--- src/rtl/tblink_invoke_arb_pkg.sv ---
// Shared types and helpers for the tblink invoke-channel arbiter.
package tblink_invoke_arb_pkg;

    typedef enum logic [0:0] {
        StIdle,
        StIssue
    } arb_state_e;

    // Tag width for n requesters; never narrower than one bit.
    function automatic int unsigned tag_width(input int unsigned n);
        return (n > 1) ? $clog2(n) : 1;
    endfunction

endpackage

--- src/rtl/tblink_rr_arbiter.sv ---
// Combinational round-robin picker: first eligible bit at or after ptr_i, wrapping modulo N.
module tblink_rr_arbiter
    import tblink_invoke_arb_pkg::*;
#(
    parameter int unsigned N = 4,
    localparam int unsigned W = tag_width(N)
) (
    input  logic [N-1:0] eligible_i,
    input  logic [W-1:0] ptr_i,
    output logic [N-1:0] grant_o,
    output logic [W-1:0] grant_idx_o
);

    logic         found;
    int unsigned  idx;
    logic [W-1:0] sel;

    always_comb begin
        grant_o     = '0;
        grant_idx_o = '0;
        found       = 1'b0;
        idx         = 0;
        sel         = '0;
        for (int unsigned k = 0; k < N; k++) begin
            idx = int'(ptr_i) + k;
            if (idx >= N) begin
                idx = idx - N;
            end
            sel = idx[W-1:0];
            if (!found && eligible_i[sel]) begin
                found        = 1'b1;
                grant_o[sel] = 1'b1;
                grant_idx_o  = sel;
            end
        end
    end

endmodule

--- src/rtl/tblink_invoke_arb.sv ---
// Shares one endpoint invoke channel among NUM_REQ BFM requesters with tagged return routing.
// Define TBLINK_ARB_TIMEOUT_EN to add per-requester call timeouts of TMO_CYC cycles.
module tblink_invoke_arb
    import tblink_invoke_arb_pkg::*;
#(
    parameter int unsigned NUM_REQ = 4,
    parameter int unsigned MID_W   = 8,
    parameter int unsigned DATA_W  = 32,
    parameter int unsigned TMO_CYC = 1024,
    localparam int unsigned TAG_W  = tag_width(NUM_REQ)
) (
    input  logic                      clock,
    input  logic                      reset_n,
    input  logic [NUM_REQ-1:0]        req_valid,
    output logic [NUM_REQ-1:0]        req_ready,
    input  logic [NUM_REQ*MID_W-1:0]  req_mid,
    input  logic [NUM_REQ*DATA_W-1:0] req_data,
    output logic [NUM_REQ-1:0]        rsp_valid,
    output logic [DATA_W-1:0]         rsp_data,
    output logic                      rsp_err,
    output logic                      call_valid,
    input  logic                      call_ready,
    output logic [MID_W-1:0]          call_mid,
    output logic [DATA_W-1:0]         call_data,
    output logic [TAG_W-1:0]          call_tag,
    input  logic                      ret_valid,
    input  logic [TAG_W-1:0]          ret_tag,
    input  logic [DATA_W-1:0]         ret_data,
    input  logic                      ret_err,
    output logic [NUM_REQ-1:0]        pending,
    output logic                      err_unexp
);

    // Call record; widths follow the module parameters, so it lives here rather than the package.
    typedef struct packed {
        logic [MID_W-1:0]  mid;
        logic [DATA_W-1:0] data;
        logic [TAG_W-1:0]  tag;
    } call_rec_t;

    arb_state_e          state_q, state_d;
    logic [TAG_W-1:0]    ptr_q, ptr_d;
    call_rec_t           call_q, call_d;
    logic [NUM_REQ-1:0]  pending_q, pending_d;
    logic [NUM_REQ-1:0]  rsp_valid_q, rsp_valid_d;
    logic [DATA_W-1:0]   rsp_data_q, rsp_data_d;
    logic                rsp_err_q, rsp_err_d;
    logic                err_unexp_q, err_unexp_d;

    logic [NUM_REQ-1:0]  eligible, grant;
    logic [TAG_W-1:0]    grant_idx;
    logic [NUM_REQ-1:0]  ret_onehot;
    logic                ret_hit;
    logic [MID_W-1:0]    mid_arr  [NUM_REQ];
    logic [DATA_W-1:0]   data_arr [NUM_REQ];

    assign eligible   = req_valid & ~pending_q;
    // Out-of-range tags shift past the top bit and never match a pending requester.
    assign ret_onehot = NUM_REQ'(1) << ret_tag;
    assign ret_hit    = ret_valid && (|(pending_q & ret_onehot));

    always_comb begin
        for (int unsigned i = 0; i < NUM_REQ; i++) begin
            mid_arr[i]  = req_mid[i*MID_W +: MID_W];
            data_arr[i] = req_data[i*DATA_W +: DATA_W];
        end
    end

    tblink_rr_arbiter #(
        .N (NUM_REQ)
    ) u_rr_arbiter (
        .eligible_i  (eligible),
        .ptr_i       (ptr_q),
        .grant_o     (grant),
        .grant_idx_o (grant_idx)
    );

`ifdef TBLINK_ARB_TIMEOUT_EN
    localparam int unsigned CNT_W = (TMO_CYC > 1) ? $clog2(TMO_CYC) : 1;
    localparam logic [CNT_W-1:0] CntMax = CNT_W'(TMO_CYC - 1);

    logic [CNT_W-1:0]   cnt_q [NUM_REQ];
    logic [CNT_W-1:0]   cnt_d [NUM_REQ];
    logic [NUM_REQ-1:0] tmo_fire;
    logic               tmo_found;

    // Expired counters saturate until the shared rsp bus is free; lowest index goes first.
    always_comb begin
        tmo_fire  = '0;
        tmo_found = 1'b0;
        for (int unsigned i = 0; i < NUM_REQ; i++) begin
            cnt_d[i] = '0;
            if (pending_q[i]) begin
                cnt_d[i] = (cnt_q[i] == CntMax) ? cnt_q[i] : cnt_q[i] + 1'b1;
            end
            if (pending_q[i] && (cnt_q[i] == CntMax) && !(ret_hit && ret_onehot[i])
                && !ret_hit && !tmo_found) begin
                tmo_fire[i] = 1'b1;
                tmo_found   = 1'b1;
            end
        end
    end

    always_ff @(posedge clock or negedge reset_n) begin
        if (!reset_n) begin
            for (int unsigned i = 0; i < NUM_REQ; i++) begin
                cnt_q[i] <= '0;
            end
        end else begin
            for (int unsigned i = 0; i < NUM_REQ; i++) begin
                cnt_q[i] <= cnt_d[i];
            end
        end
    end
`endif

    always_comb begin
        state_d     = state_q;
        ptr_d       = ptr_q;
        call_d      = call_q;
        pending_d   = pending_q;
        req_ready   = '0;
        rsp_valid_d = '0;
        rsp_data_d  = '0;
        rsp_err_d   = 1'b0;
        err_unexp_d = err_unexp_q;

        unique case (state_q)
            StIdle: begin
                if (|eligible) begin
                    req_ready   = grant;
                    call_d.mid  = mid_arr[grant_idx];
                    call_d.data = data_arr[grant_idx];
                    call_d.tag  = grant_idx;
                    state_d     = StIssue;
                end
            end
            StIssue: begin
                if (call_ready) begin
                    pending_d[call_q.tag] = 1'b1;
                    ptr_d   = (32'(call_q.tag) == NUM_REQ - 1) ? '0 : call_q.tag + 1'b1;
                    state_d = StIdle;
                end
            end
            default: state_d = StIdle;
        endcase

        if (ret_valid) begin
            if (ret_hit) begin
                rsp_valid_d = ret_onehot;
                rsp_data_d  = ret_data;
                rsp_err_d   = ret_err;
                pending_d   = pending_d & ~ret_onehot;
            end else begin
                err_unexp_d = 1'b1;
            end
        end

`ifdef TBLINK_ARB_TIMEOUT_EN
        if (|tmo_fire) begin
            rsp_valid_d = tmo_fire;
            rsp_data_d  = '0;
            rsp_err_d   = 1'b1;
            pending_d   = pending_d & ~tmo_fire;
        end
`endif
    end

    always_ff @(posedge clock or negedge reset_n) begin
        if (!reset_n) begin
            state_q     <= StIdle;
            ptr_q       <= '0;
            call_q      <= '0;
            pending_q   <= '0;
            rsp_valid_q <= '0;
            rsp_data_q  <= '0;
            rsp_err_q   <= 1'b0;
            err_unexp_q <= 1'b0;
        end else begin
            state_q     <= state_d;
            ptr_q       <= ptr_d;
            call_q      <= call_d;
            pending_q   <= pending_d;
            rsp_valid_q <= rsp_valid_d;
            rsp_data_q  <= rsp_data_d;
            rsp_err_q   <= rsp_err_d;
            err_unexp_q <= err_unexp_d;
        end
    end

    assign call_valid = (state_q == StIssue);
    assign call_mid   = call_q.mid;
    assign call_data  = call_q.data;
    assign call_tag   = call_q.tag;
    assign rsp_valid  = rsp_valid_q;
    assign rsp_data   = rsp_data_q;
    assign rsp_err    = rsp_err_q;
    assign pending    = pending_q;
    assign err_unexp  = err_unexp_q;

endmodule
--- config.mk ---
export PLATFORM = ihp-sg13g2
export DESIGN_NAME = tblink_invoke_arb
export DESIGN_NICKNAME = d
export VERILOG_FILES = /design/src/rtl/tblink_invoke_arb_pkg.sv /design/src/rtl/tblink_rr_arbiter.sv /design/src/rtl/tblink_invoke_arb.sv
export SDC_FILE = /design/constraint.sdc
export NUM_CORES = 1
export LEC_CHECK = 0
export BUFFER_PORTS_ARGS = -buffer_cell sg13g2_buf_2
export CORE_MARGIN = 22
export CORE_UTILIZATION = 40
export DETAILED_ROUTE_END_ITERATION = 10
export PLACE_DENSITY_LB_ADDON = 0.15
export SYNTH_ARGS = -nofsm -noshare
export SYNTH_HDL_FRONTEND = slang
export SYNTH_HIERARCHICAL = 1
export SYNTH_SLANG_ARGS = --single-unit
--- constraint.sdc ---
create_clock -name clock -period 2.59 [get_ports clock]
set_input_delay 0.1295 -clock clock [delete_from_list [all_inputs] [get_ports clock]]
set_output_delay 0.1295 -clock clock [all_outputs]
set_load 0.02 [all_outputs]
**Word level (Yosys, flattened, before mapping)**

Index checks and enable logic that the tools add are counted.

- Bits in registers: 87
- Bits of input ports: 203
- Output and inout bits: 89
- Logic and storage cells: 119

- Add/sub/neg operators: 8
- Order comparisons: 15
- Equal/unequal tests: 1
- Shift-type cells: 1
- Muxes and demuxes: 55
- Bitwise logic cells: 12
- Reductions and logical operators: 17

Operators with widths:

| operator | count |
|---|---|
| 32-bit two-way mux | 4 |
| 32-bit binary-select mux with 2-bit select | 1 |
| 4-bit two-way mux | 12 |
| 2-bit two-way mux | 9 |
| 8-bit binary-select mux with 2-bit select | 1 |
| 1-bit two-way mux | 16 |
| 8-bit two-way mux | 2 |
| 4-bit OR | 4 |
| 2-bit by 3-bit less-than comparator with 1-bit output, second input constant | 5 |
| 4-bit AND | 3 |
| 3-bit greater-or-equal comparator, second input constant | 4 |
| 1-bit demux with 2-bit select | 5 |
| 2-bit by 1-bit greater-or-equal comparator with 1-bit output, second input constant | 5 |
| 1-bit logical AND | 9 |
| 1-bit binary-select mux with 2-bit select | 4 |
| 4-bit NOT | 2 |
| 4-bit OR reduction | 2 |
| 2-bit by 1-bit subtractor with 2-bit output, second input constant | 4 |
| 2-bit by 2-bit adder with 3-bit output, second input constant | 2 |
| 2-bit AND reduction | 3 |
| 1-bit by 2-bit << shifter with 4-bit output, first input constant | 1 |
| 2-bit by 1-bit adder with 3-bit output, second input constant | 1 |
| 2-bit by 3-bit greater-or-equal comparator with 1-bit output, second input constant | 1 |
| 1-bit zero test | 3 |
| other kinds (5) | 6 |

**Longest topological paths before layout**

Gate-level depths: netlist (run 1).

- Word-level depth: 18
- Mapped depth: 8
- Gate-level depth less buffers: 6

**By module**

Netlist (run 1), hierarchy kept.

By module, submodules not included:

| module | instances | cells each | area each (um^2) | seq. area each (um^2) |
|---|---|---|---|---|
| tblink_invoke_arb | 1 | 262 | 7,625.9 | 4,262.0 |
| tblink_rr_arbiter | 1 | 34 | 308.4 | 0.0 |

**Least setup slack after synthesis (run 1)**

No wires, ideal clock.

- Path type: register to register
- Start point: register pending_q[0], in the netlist pending[0]
- End point: register call_q (netlist bit call_data[26])
- Arrival: 1.228 ns
- Path slack: 1.238 ns
- Stages on the path, launching flop included: 9
- Cells stage by stage: dfrbpq_1 -> nor2b_2 -> nand2b_1 -> a21oi_1 -> nor3_1 -> buf_2 -> buf_4 -> mux4_1 -> mux2_2

- Word-level cells in the longest chain between the ends: 18

RTL lines:

| item | line | text |
|---|---|---|
| start: declaration | tblink_invoke_arb.sv:44 | `logic [NUM_REQ-1:0] pending_q, pending_d;` |
| start signal: assignment | tblink_invoke_arb.sv:183 | `pending_q <= pending_d;` |
| 4-bit NOT (*) | tblink_invoke_arb.sv:57 | `assign eligible = req_valid & ~pending_q;` |
| 4-bit AND (*) | tblink_invoke_arb.sv:57 |  |
| net eligible[0] | tblink_invoke_arb.sv:50 | `logic [NUM_REQ-1:0] eligible, grant;` |
| 1-bit binary-select mux with 2-bit select | tblink_rr_arbiter.sv:30 | `if (!found && eligible_i[sel]) begin` |
| 1-bit two-way mux (implied by the code) | tblink_rr_arbiter.sv:30 |  |
| 1-bit two-way mux | tblink_rr_arbiter.sv:30 |  |
| 1-bit zero test | tblink_rr_arbiter.sv:30 |  |
| 1-bit logical AND | tblink_rr_arbiter.sv:30 |  |
| [... 3 more ...] | n/a |  |
| 1-bit two-way mux | tblink_rr_arbiter.sv:30 |  |
| 1-bit zero test | tblink_rr_arbiter.sv:30 |  |
| 1-bit logical AND | tblink_rr_arbiter.sv:30 |  |
| 2-bit two-way mux (*) | tblink_rr_arbiter.sv:30 |  |
| net grant_idx[0] | tblink_invoke_arb.sv:51 | `logic [TAG_W-1:0] grant_idx;` |
| 2-bit NOT with 3-bit output (implied by the code) (*) | tblink_invoke_arb.sv:133 | `call_d.data = data_arr[grant_idx];` |
| 32-bit binary-select mux with 2-bit select (*) | tblink_invoke_arb.sv:133 |  |
| 32-bit two-way mux (implied by the code) (*) (2 in series) | tblink_invoke_arb.sv:133 |  |
| end signal: assignment | tblink_invoke_arb.sv:182 | `call_q <= call_d;` |
| end: declaration | tblink_invoke_arb.sv:43 | `call_rec_t call_q, call_d;` |

Mark *: on every way through the listed nets, which the timed path passes. The rest lies on a longest branch. The select of a mux whose other input is x is not followed.
A chain may end at the register's enable or synchronous reset.

**Final worst setup path (run 1)**

- Start point: register ptr_q[1]
- End point: register call_q (netlist bit call_data[25])

- Word-level cells in the longest chain between the ends: 18

RTL lines:

| item | line | text |
|---|---|---|
| start: declaration | tblink_invoke_arb.sv:42 | `logic [TAG_W-1:0] ptr_q, ptr_d;` |
| start signal: assignment | tblink_invoke_arb.sv:181 | `ptr_q <= ptr_d;` |
| parallel branches: the longest is 13 deep, another holds 2-bit by 1-bit adder with 3-bit output | n/a |  |
| 2-bit two-way mux (*) | tblink_rr_arbiter.sv:30 |  |
| net grant_idx[0] | tblink_invoke_arb.sv:51 |  |
| 2-bit NOT with 3-bit output (implied by the code) (*) | tblink_invoke_arb.sv:133 |  |
| 32-bit binary-select mux with 2-bit select (*) | tblink_invoke_arb.sv:133 |  |
| 32-bit two-way mux (implied by the code) (*) (2 in series) | tblink_invoke_arb.sv:133 |  |

Mark *: on every way through the listed nets, which the timed path passes. The select of a mux whose other input is x is not followed.

==> results of run 1 <==
## kinds of logic (layout without fill, tap and decap cells)
| group | count (synthesis) | after routing |
|---|---|---|
| muxes | 83 | 83 |
| buffers and inverters | 31 | 401 |
| and+or+nand+nor | 74 | 74 |
| xor gates and xnor gates | 1 | 1 |
| AOI/OAI and AO/OA | 20 | 20 |
| DFF | 87 | 87 |
## layout make-up
class                   count  area [um2]
repair buffers            364        3500
fillers                   961        7810
flip-flops and latches     87        4260
clock inverters             9        49.0
inverters                  11        59.9
multi-input cells         178        3240
clock buffers              17         749
## path summary, 6_finish.rpt
| kind | startpoint | end | slack (ns) | depth (start not counted) |
|---|---|---|---|---|
| worst max-delay path | ptr_q[1]$_DFFE_PN0P_ | call_data[25]$_DFFE_PN0P_ | 0.83 | 8 |
| worst min-delay path | ret_tag[1] | rsp_valid[2]$_DFF_PN0_ | 0.04 | 2 |
| worst max register to register | ptr_q[1]$_DFFE_PN0P_ | call_data[25]$_DFFE_PN0P_ | 0.83 | 8 |
| worst min register to register | err_unexp$_DFFE_PN0P_ | err_unexp$_DFFE_PN0P_ | 0.31 | 1 |
| max in group asynchronous | reset_n | rsp_data[8]$_DFF_PN0_ | 1.69 | 4 |
| min in group asynchronous | reset_n | call_data[12]$_DFFE_PN0P_ | 0.10 | 1 |
## worst max-delay path, delay by kind of cell, from the launching register on
family                 cells  cell delay [ns]
AOI/OAI and AO/OA          1             0.07
buffers and inverters      3             0.68
DFF                        1             0.22
muxes                      2             0.45
and+or+nand+nor            2             0.22
## power breakdown
group | total (W) | switching (W) | internal, W
Clock | 0.00135 | 0.000414 | 0.000933
Sequential | 0.00265 | 0.000169 | 0.00248
Combinational | 0.00255 | 0.00106 | 0.00148
Total | 0.00654 | 0.00165 | 0.00490
## state kept, by name, indices dropped and copies added, names as in the netlist, 2 cells and up
signal / flops
rsp_valid: 4
call_mid: 8
call_data: 32
rsp_data: 32
ptr_q: 2
pending: 4
call_tag: 2
## cells in the final DEF (no fill, tap or decap), types with 3 or more instances in the layout
cell / Yosys / routed
inv_1: 11 / 20
o21ai_1: 6 / 6
dlygate4sd3_1: 0 / 34
nor3_1: 4 / 4
buf_2: 5 / 295
mux2_2: 6 / 6
mux2_1: 36 / 36
nand2_1: 8 / 8
nand2b_1: 6 / 6
mux4_1: 41 / 41
nor2b_2: 4 / 4
a21o_1: 3 / 3
buf_16: 4 / 16
buf_1: 5 / 33
and2_1: 39 / 39
dfrbpq_1: 87 / 87
nor2_1: 4 / 4
a21oi_1: 8 / 8
or2_1: 3 / 3
## through the flow
stage / hold slack, ns / util, % / power, W
finish: 0.0416 / 60.3 / 0.00654
global route: 0.0155 / 60.3 / 0.00684
CTS: 0.0222 / 60.3 / 0.00661
detailed placement: 0.278 / 53.4 / 0.00522
global placement: 0.274 / 53.4 / 0.00519
floorplan: 0.197 / - / 0.00459
## what timing repair did
| action | 4_1_cts | 5_1_grt |
|---|---|---|
| endpoints found under the setup margin | 0 | 0 |
| hold endpoints to repair | 34 | 0 |
| hold buffers | 34 | 0 |
## routing by layer
| layer | vias up | GRT usage (%) | share of wire [%] |
|---|---|---|---|
| Metal2 | 1583 | 20.5 | 51 |
| Metal1 | 1929 | - | - |
| Metal5 | - | 0 | 0.11 |
| Metal3 | 59 | 14.3 | 47 |
| Metal4 | 2 | 0.0267 | 1.6 |
==> run metrics, run 1 <==
Final #Nets 862; most frequent cell after synthesis dfrbpq_1; largest net degree at the start of global routing 17; worst slew pin tran 0.411 ns; RSZ-0062 raised after global routing no; MaxCap Viol Count 0; vias in the first global route a little over 4000; layout cell share with drive strength beyond 1 48.9%; net count after synthesis around 500; first-pass GRT wire length 31300 um; DRT iter0 DRCs 137; largest area contributor in the synthesized netlist dfrbpq_1; Metal3 WL 10400 um; Synth top area share 53.7%; DP Worst Slack 0.838 ns; WL/cell 33.2 um; crit-path cells buf_1 > nand2b_1 > a21oi_1 > nor3_1 > buf_2 > buf_1 > mux4_1 > mux2_2; Std-Cell Rows 37; failing checks max-fanout violations; die height 185 um; Compound-Gate Fraction of Synth Area 2.58%; post-route setup slack 0.832 ns; well tap count 0; pins over their fanout limit 1; Setup TNS Final 0 ns; Placed Instances 606; Sink Count 87; Fmax 569 MHz; Synth top cells by count dfrbpq_1, mux4_1, and2_1; dpl hpwl 18200 um; CP most frequent cell buf_1; FF+latch count, synth 87; io pins roughly 300; maximum VDD drop 5830 uV; crit path kind reg2reg; multiplexer area fraction after synthesis 29.4%; gpl congestion between 0.6 and 0.7; PortBufs 291; Skew-Pair Late Insertion Delay 0.29 ns; Resize count post-CTS 0; DRT Pass-1 Iters 4; ANT cells 0; post-synthesis cell count 296; slew margin rel. 83.6%; Pwr Density ~550 nW/um2; Setup Buffers After CTS 0; synth unique cells 28; Clk Tree Root Cell buf_8; Hold Fails Final Rpt 0; Core Box Area just under 20000 um2; simple-gate share of the synthesized area just under 9%; Post-Syn Area between 7000 and 8000 um2; Ys Warns 4; max incr delay on CP 0.34 ns; P_leak 599 nW; total gr overflow 0; HP Class in2reg; critical path launch point type flop; Antenna Nets Post-Route 0; Critical Path End Type flop; clock tree from TritonCTS done; Total Wirelength 22100 um; worst-path fanout max 8; Placed Area between 10000 and 15000 um2; CP required 2.76 ns; H-tree Lvls 4; min Tclk post-route 1.76 ns; Final setup viols 0; Metal2 Wirelength 11300 um; Worst-path clk slew 0.03 ns; post-synthesis sequential area ratio 53.7%; # DRC 0; clk_skew 0.00910 ns; Slowest cell on crit path buf_1; Design Area, Final 11900 um2; Metal4 WL 349 um; outcome complete, but fails checks; total number of vias roughly 3600; XOR/XNOR Fraction of Synth Area less than 1%; largest family of logic cells by synthesized area multiplexers; die area between 30000 and 40000 um2; fin cells 666; top cells by area, synth dfrbpq_1, mux4_1, mux2_1; WP data arrival 1.93 ns; initial core utilization 40.3%; pins over their slew limit 0; initial antenna violation count 0; clock buffer depth 2; DR vias/cell around 5.4; number of buffers created by CTS 17; area grow syn2layout 49.5%; Most used DFF post-synth dfrbpq_1; Avg Cell Area, Syn ~27 um2; die width 185 um; period utilization between 60% and 70%; GRT Total Usage under 10%
(Power assumes the default switching activity.)
==> run 2, diff against run 1 <==
==> constraint.sdc (replaced) <==
create_clock -name clock -period 1.4 [get_ports clock]
set_input_delay 0.07 -clock clock [delete_from_list [all_inputs] [get_ports clock]]
set_output_delay 0.07 -clock clock [all_outputs]
set_load 0.02 [all_outputs]
==> run 2 against run 1 <==
- fmax grew 31%
- setup slack got worse by 0.77 ns
- sequential power is 84% higher
- power grew 92%
- flip-flop and latch count stayed put
- global-route usage grew 0.36 points
- the run still ends with max-fanout violations unresolved
- combinational power rose by 100%
- largest power group is now combinational logic
- via count grew 3.3%
- routed wire length rose by 5.1%
- worst hold slack got worse by 0.017 ns
==> run metrics, run 2 (synthesis results as in run 1) <==
outcome complete, but fails checks (unchanged); failing checks max-fanout violations (unchanged); WL/cell 33.5 um (was 33.2 um); number of buffers created by CTS 17 (unchanged); Worst-path clk slew 0.03 ns (about the same); total gr overflow 0 (unchanged); gpl congestion 0.627 (was 0.624); H-tree Lvls 4 (unchanged); Hold Fails Final Rpt 0 (unchanged); Final setup viols 0 (unchanged); Pwr Density 1020 nW/um2 (was 552 nW/um2); Core Box Area 19700 um2 (unchanged); # DRC 0 (unchanged); Critical Path End Type flop (unchanged); Final #Nets 891 (was 862); die area 34200 um2 (unchanged); r2r setup slk 0.06 ns (was 0.83 ns); slew margin rel. 90.8% (was 83.6%); WP data arrival 1.51 ns (was 1.93 ns); HP Class in2async (was in2reg); min Tclk post-route 1.34 ns (was 1.76 ns); dpl hpwl 18700 um (was 18200 um); Fmax 745 MHz (was 569 MHz); vias in the first global route 4137 (was 4071); worst-path fanout max 8 (unchanged); critical path launch point type flop (unchanged); area grow syn2layout 55.5% (was 49.5%); most frequent cells in the layout buf_2, dfrbpq_1, mux4_1 (unchanged); GRT Total Usage 8.88% (was 8.52%); maximum VDD drop 16600 uV (was 5830 uV); DR vias/cell 5.31 (was 5.36); ANT cells 0 (unchanged); P_leak 577 nW (was 599 nW); crit path kind reg2reg (unchanged); clock buffer depth 2 (unchanged); initial antenna violation count 0 (unchanged); Total Power 0.0126 W (was 0.00654 W); first-pass GRT wire length 32700 um (was 31300 um); DRT Pass-1 Iters 4 (unchanged); RSZ-0062 raised after global routing yes (was no); fin util 62.7% (was 60.3%); CP required 1.57 ns (was 2.76 ns); PortBufs 291 (unchanged); Clk Tree Root Cell buf_8 (unchanged); MaxCap Viol Count 0 (unchanged); layout cell share with drive strength beyond 1 50.2% (was 48.9%); Total Wirelength 23300 um (was 22100 um); die height 185 um (unchanged); reg2reg end call_mid[4]$_DFFE_PN0P_ (was call_data[25]$_DFFE_PN0P_); largest net degree at the start of global routing 17 (unchanged); well tap count 0 (unchanged); pins over their slew limit 0 (unchanged); R2R depth 8 (unchanged); DRT iter0 DRCs 128 (was 137); Sink Count 87 (unchanged); period utilization 95.8% (was 67.9%); total number of vias 3691 (was 3573); initial core utilization 40.3% (unchanged); Antenna Nets Post-Route 0 (unchanged); clk_skew 0.00916 ns (was 0.00910 ns); die width 185 um (unchanged); Skew-Pair Late Insertion Delay 0.29 ns (about the same); worst slew pin tran 0.232 ns (was 0.411 ns); leading cell type in the layout, fill and taps excluded buf_2 (unchanged); io pins 292 (unchanged); pins over their fanout limit 1 (unchanged); Std-Cell Rows 37 (unchanged); r2r startpoint ptr_q[1]$_DFFE_PN0P_ (unchanged); clock tree from TritonCTS done (unchanged)
run 2: worst max-delay path by stage:
stage,start,depth (start not counted),slack (ns),end
6_report,ptr_q[1]$_DFFE_PN0P_,8,0.06,call_mid[4]$_DFFE_PN0P_
5_1_grt,pending[3]$_DFF_PN0_,7,-0.01,req_ready[2]
4_1_cts,pending[0]$_DFF_PN0_,9,0.005,call_data[29]$_DFFE_PN0P_
3_5_place_dp,ptr_q[1]$_DFFE_PN0P_,7,-0.01,call_data[27]$_DFFE_PN0P_
3_3_place_gp,ptr_q[1]$_DFFE_PN0P_,7,0.04,call_data[30]$_DFFE_PN0P_
2_1_floorplan,pending[0]$_DFF_PN0_,8,0.05,call_data[26]$_DFFE_PN0P_
run 2: through the flow:
stage	TNS [ns]	worst slack (ns)	hold WS, ns	instance area, um2	cells
finish	0	0.0586	0.0250	12300	695
CTS	0	0.00472	0.0305	12200	683
detailed placement	-0.0199	-0.0129	0.221	10800	619
global route	-0.0464	-0.0117	0.0242	12300	695
floorplan	0	0.0483	0.137	7930	296
global placement	0	0.0374	0.221	10800	619
run 2: repair_timing:
item / CTS / global route
endpoints found under the setup margin: 7 / 33
hold buffers: 38 / 0
setup buffers: 0 / 12
resized for setup: 1 / 10
hold endpoints to repair: 38 / 0
pin swaps: 0 / 3
run 2: worst max-delay path, cell delays in order, from the launching register on:
cell,delay [ns]
dfrbpq_1,0.22
buf_4,0.14
nor3_1,0.06
nor3_2,0.14
buf_2,0.15
buf_1,0.09
buf_1,0.09
mux4_1,0.22
mux2_1,0.11
run 2: where the power goes:
group	total [W]	switching (W)	internal, W
logic	0.00521	0.00212	0.00308
registers	0.00488	0.000291	0.00459
clock network	0.00251	0.000778	0.00173
total	0.0126	0.00319	0.00940
run 2: per-layer routing:
metal | up-vias | track usage (%) | wire length, um
Metal5 | - | 0 | 0
Metal4 | 0 | 0.174 | 298
Metal3 | 50 | 14.4 | 10700
Metal2 | 1650 | 21.8 | 12200
Metal1 | 1991 | - | -
run 2: cell type report:
| class | count | area (um2) |
|---|---|---|
| clock buffer | 17 | 749 |
| clock inverter | 9 | 49.0 |
| fill | 933 | 7330 |
| inverter | 11 | 61.7 |
| multi-input combinational | 178 | 3260 |
| sequential | 87 | 4260 |
| timing repair buffer | 393 | 3960 |
==> run 3, diff against run 2 <==
--- a/config.mk
+++ b/config.mk
@@ -5,11 +5,12 @@
 export SDC_FILE = /design/constraint.sdc
 export NUM_CORES = 1
 export LEC_CHECK = 0
-export BUFFER_PORTS_ARGS = -buffer_cell sg13g2_buf_2
+export BUFFER_PORTS_ARGS = -buffer_cell sg13g2_buf_4
 export CORE_MARGIN = 22
 export CORE_UTILIZATION = 40
 export DETAILED_ROUTE_END_ITERATION = 10
 export PLACE_DENSITY_LB_ADDON = 0.15
+export RECOVER_POWER = 25
 export SYNTH_ARGS = -nofsm -noshare
 export SYNTH_HDL_FRONTEND = slang
 export SYNTH_HIERARCHICAL = 1
==> run 3 against run 2 <==
- the flow still finishes with violations (max-fanout violations)
- final area grew 9.5%
- final cell count shrank 0.43%
- fmax grew 1.2%
- clock skew shrank 0.0013 ns
- global-route usage grew 0.83 points
- setup slack gained 0.016 ns
- combinational power grew 4.2%
- via count shrank 0.24%
- register-to-register slack gained 0.02 ns
- critical path depth shrank 1
- sequential power grew 0.8%
- sequential share of layout area shrank 3.0 points
==> run metrics, run 3 (synthesis results as in run 1) <==
layout cell share with drive strength beyond 1 43.1% (was 50.2%); crit-path cells nand2b_1 > a21oi_1 > nor3_2 > buf_8 > buf_2 > mux4_1 > mux2_2 (was buf_4 > nor3_1 > nor3_2 > buf_2 > buf_1 > buf_1 > mux4_1 > mux2_1); period utilization 94.7% (was 95.8%); clk_skew 0.00786 ns (was 0.00916 ns); Placed Instances 623 (was 619); first-pass GRT wire length 35300 um (was 32700 um); fin cells 692 (was 695); Metal2 Wirelength 13300 um (was 12200 um); pins over their slew limit 0 (unchanged); Final setup viols 0 (unchanged); ANT cells 0 (unchanged); total gr overflow 0 (unchanged); vias in the first global route 4253 (was 4137); Core Box Area 19700 um2 (unchanged); failing checks max-fanout violations (unchanged); highest metal used Metal4 (unchanged); Worst-path clk slew 0.03 ns (about the same); Metal4 WL 261 um (was 298 um); post-route setup slack 0.0747 ns (was 0.0586 ns); # DRC 0 (unchanged); fin util 68.7% (was 62.7%); Fmax 755 MHz (was 745 MHz); die width 185 um (unchanged); most frequent cells in the layout buf_4, dfrbpq_1, buf_1 (was buf_2, dfrbpq_1, mux4_1); initial core utilization 40.3% (unchanged); clock buffer depth 2 (unchanged); FILL cells 822 (was 933); Critical Path End Type flop (unchanged); Hold Fails Final Rpt 0 (unchanged); DRT Pass-1 Iters 4 (unchanged); worst slew pin tran 0.249 ns (was 0.232 ns); dpl hpwl 19900 um (was 18700 um); total number of vias 3682 (was 3691); initial antenna violation count 0 (unchanged); Pwr Density 951 nW/um2 (was 1020 nW/um2); largest net degree at the start of global routing 17 (unchanged); clock tree from TritonCTS done (unchanged); io pins 292 (unchanged); Skew-Pair Late Insertion Delay 0.30 ns (was 0.29 ns); Total Power 0.0129 W (was 0.0126 W); leading cell type in the layout, fill and taps excluded buf_4 (was buf_2); max incr delay on CP 0.26 ns (was 0.22 ns); Antenna Nets Post-Route 0 (unchanged); WL/cell 35.8 um (was 33.5 um); DR vias/cell 5.32 (was 5.31); Total Wirelength 24800 um (was 23300 um); DP Worst Slack 0.0212 ns (was -0.0129 ns); WP buf/inv 2 (was 4); die area 34200 um2 (unchanged); WP data arrival 1.50 ns (was 1.51 ns); maximum VDD drop 8140 uV (was 16600 uV); cell family with most CP delay multiplexers (was buffers and inverters); Std-Cell Rows 37 (unchanged); P_leak 546 nW (was 577 nW); min Tclk post-route 1.33 ns (was 1.34 ns); Final #Nets 888 (was 891); HP Class in2reg (was in2async); Metal3 WL 11200 um (was 10700 um); gpl congestion 0.630 (was 0.627); area grow syn2layout 70.3% (was 55.5%); DRT iter0 DRCs 185 (was 128); PortBufs 291 (unchanged); die height 185 um (unchanged); slew margin rel. 90.1% (was 90.8%); MaxCap Viol Count 0 (unchanged); Sink Count 87 (unchanged); number of buffers created by CTS 17 (unchanged); worst-path fanout max 8 (unchanged); Clk Tree Root Cell buf_8 (unchanged); crit path kind reg2reg (unchanged); GRT Total Usage 9.71% (was 8.88%); pins over their fanout limit 1 (unchanged); outcome complete, but fails checks (unchanged); H-tree Lvls 4 (unchanged); critical path launch point type flop (unchanged); CP required 1.57 ns (about the same); Slowest cell on crit path mux4_1 (was dfrbpq_1); well tap count 0 (unchanged)
[run 3: changes by cell type in the layout (fill, tap and decap cells not counted), moves of 2 or more]
cell and delta:
buf_2 -290, buf_4 +242, buf_8 -2, buf_1 +47
[run 3: cell type report]
type | count | area [um2] | share of cell area, %
Multi-Input combinational cell | 178 | 3260 | 24.1
Clock buffer | 17 | 749 | 5.55
Clock inverter | 9 | 49.0 | 0.363
Sequential cell | 87 | 4260 | 31.6
Inverter | 11 | 59.9 | 0.443
Timing Repair Buffer | 390 | 5130 | 38.0
[run 3: worst paths after layout]
| kind | slack [ns] | cells after the start | startpoint | end |
|---|---|---|---|---|
| setup reg to reg | 0.07 | 7 | ptr_q[1]$_DFFE_PN0P_ | call_data[28]$_DFFE_PN0P_ |
| min in group asynchronous | 0.48 | 2 | reset_n | call_data[10]$_DFFE_PN0P_ |
| max in group asynchronous | 0.40 | 4 | reset_n | rsp_err$_DFF_PN0_ |
| hold reg to reg | 0.30 | 1 | err_unexp$_DFFE_PN0P_ | err_unexp$_DFFE_PN0P_ |
| setup / recovery | 0.07 | 7 | ptr_q[1]$_DFFE_PN0P_ | call_data[28]$_DFFE_PN0P_ |
| hold / removal | 0.04 | 3 | call_ready | ptr_q[1]$_DFFE_PN0P_ |
[run 3: per-stage QoR]
step                hold slack, ns  instance area [um2]  TNS (ns)
CTS                         0.0295                13800         0
global route                0.0487                13500  -0.00367
detailed placement           0.221                12400         0
global placement             0.221                12400         0
floorplan                    0.137                 7930         0
finish                      0.0371                13500         0
[run 3: timing repair]
action                                  4_1_cts  5_1_grt
endpoints found under the setup margin        7       41
pin swaps                                     2        3
hold endpoints to repair                     44        0
hold buffers                                 38        0
resized for setup                             2        9
setup buffers                                 1        5
[run 3: worst min-delay path, cell delays in order]
cell and delay (ns):
buf_4 0.06, nand2_1 0.08, o21ai_1 0.08
[run 3: metal layers]
metal / vias to the layer above / GRT usage (%)
Metal4: 0 / 0.0401
Metal5: - / 0
Metal1: 1981 / -
Metal3: 45 / 15.3
Metal2: 1656 / 24.6
[run 3: where the power goes]
part | switching [W] | internal [W] | total, W
Combinational | 0.00216 | 0.00328 | 0.00543
Sequential | 0.000320 | 0.00460 | 0.00492
Clock | 0.000780 | 0.00173 | 0.00251
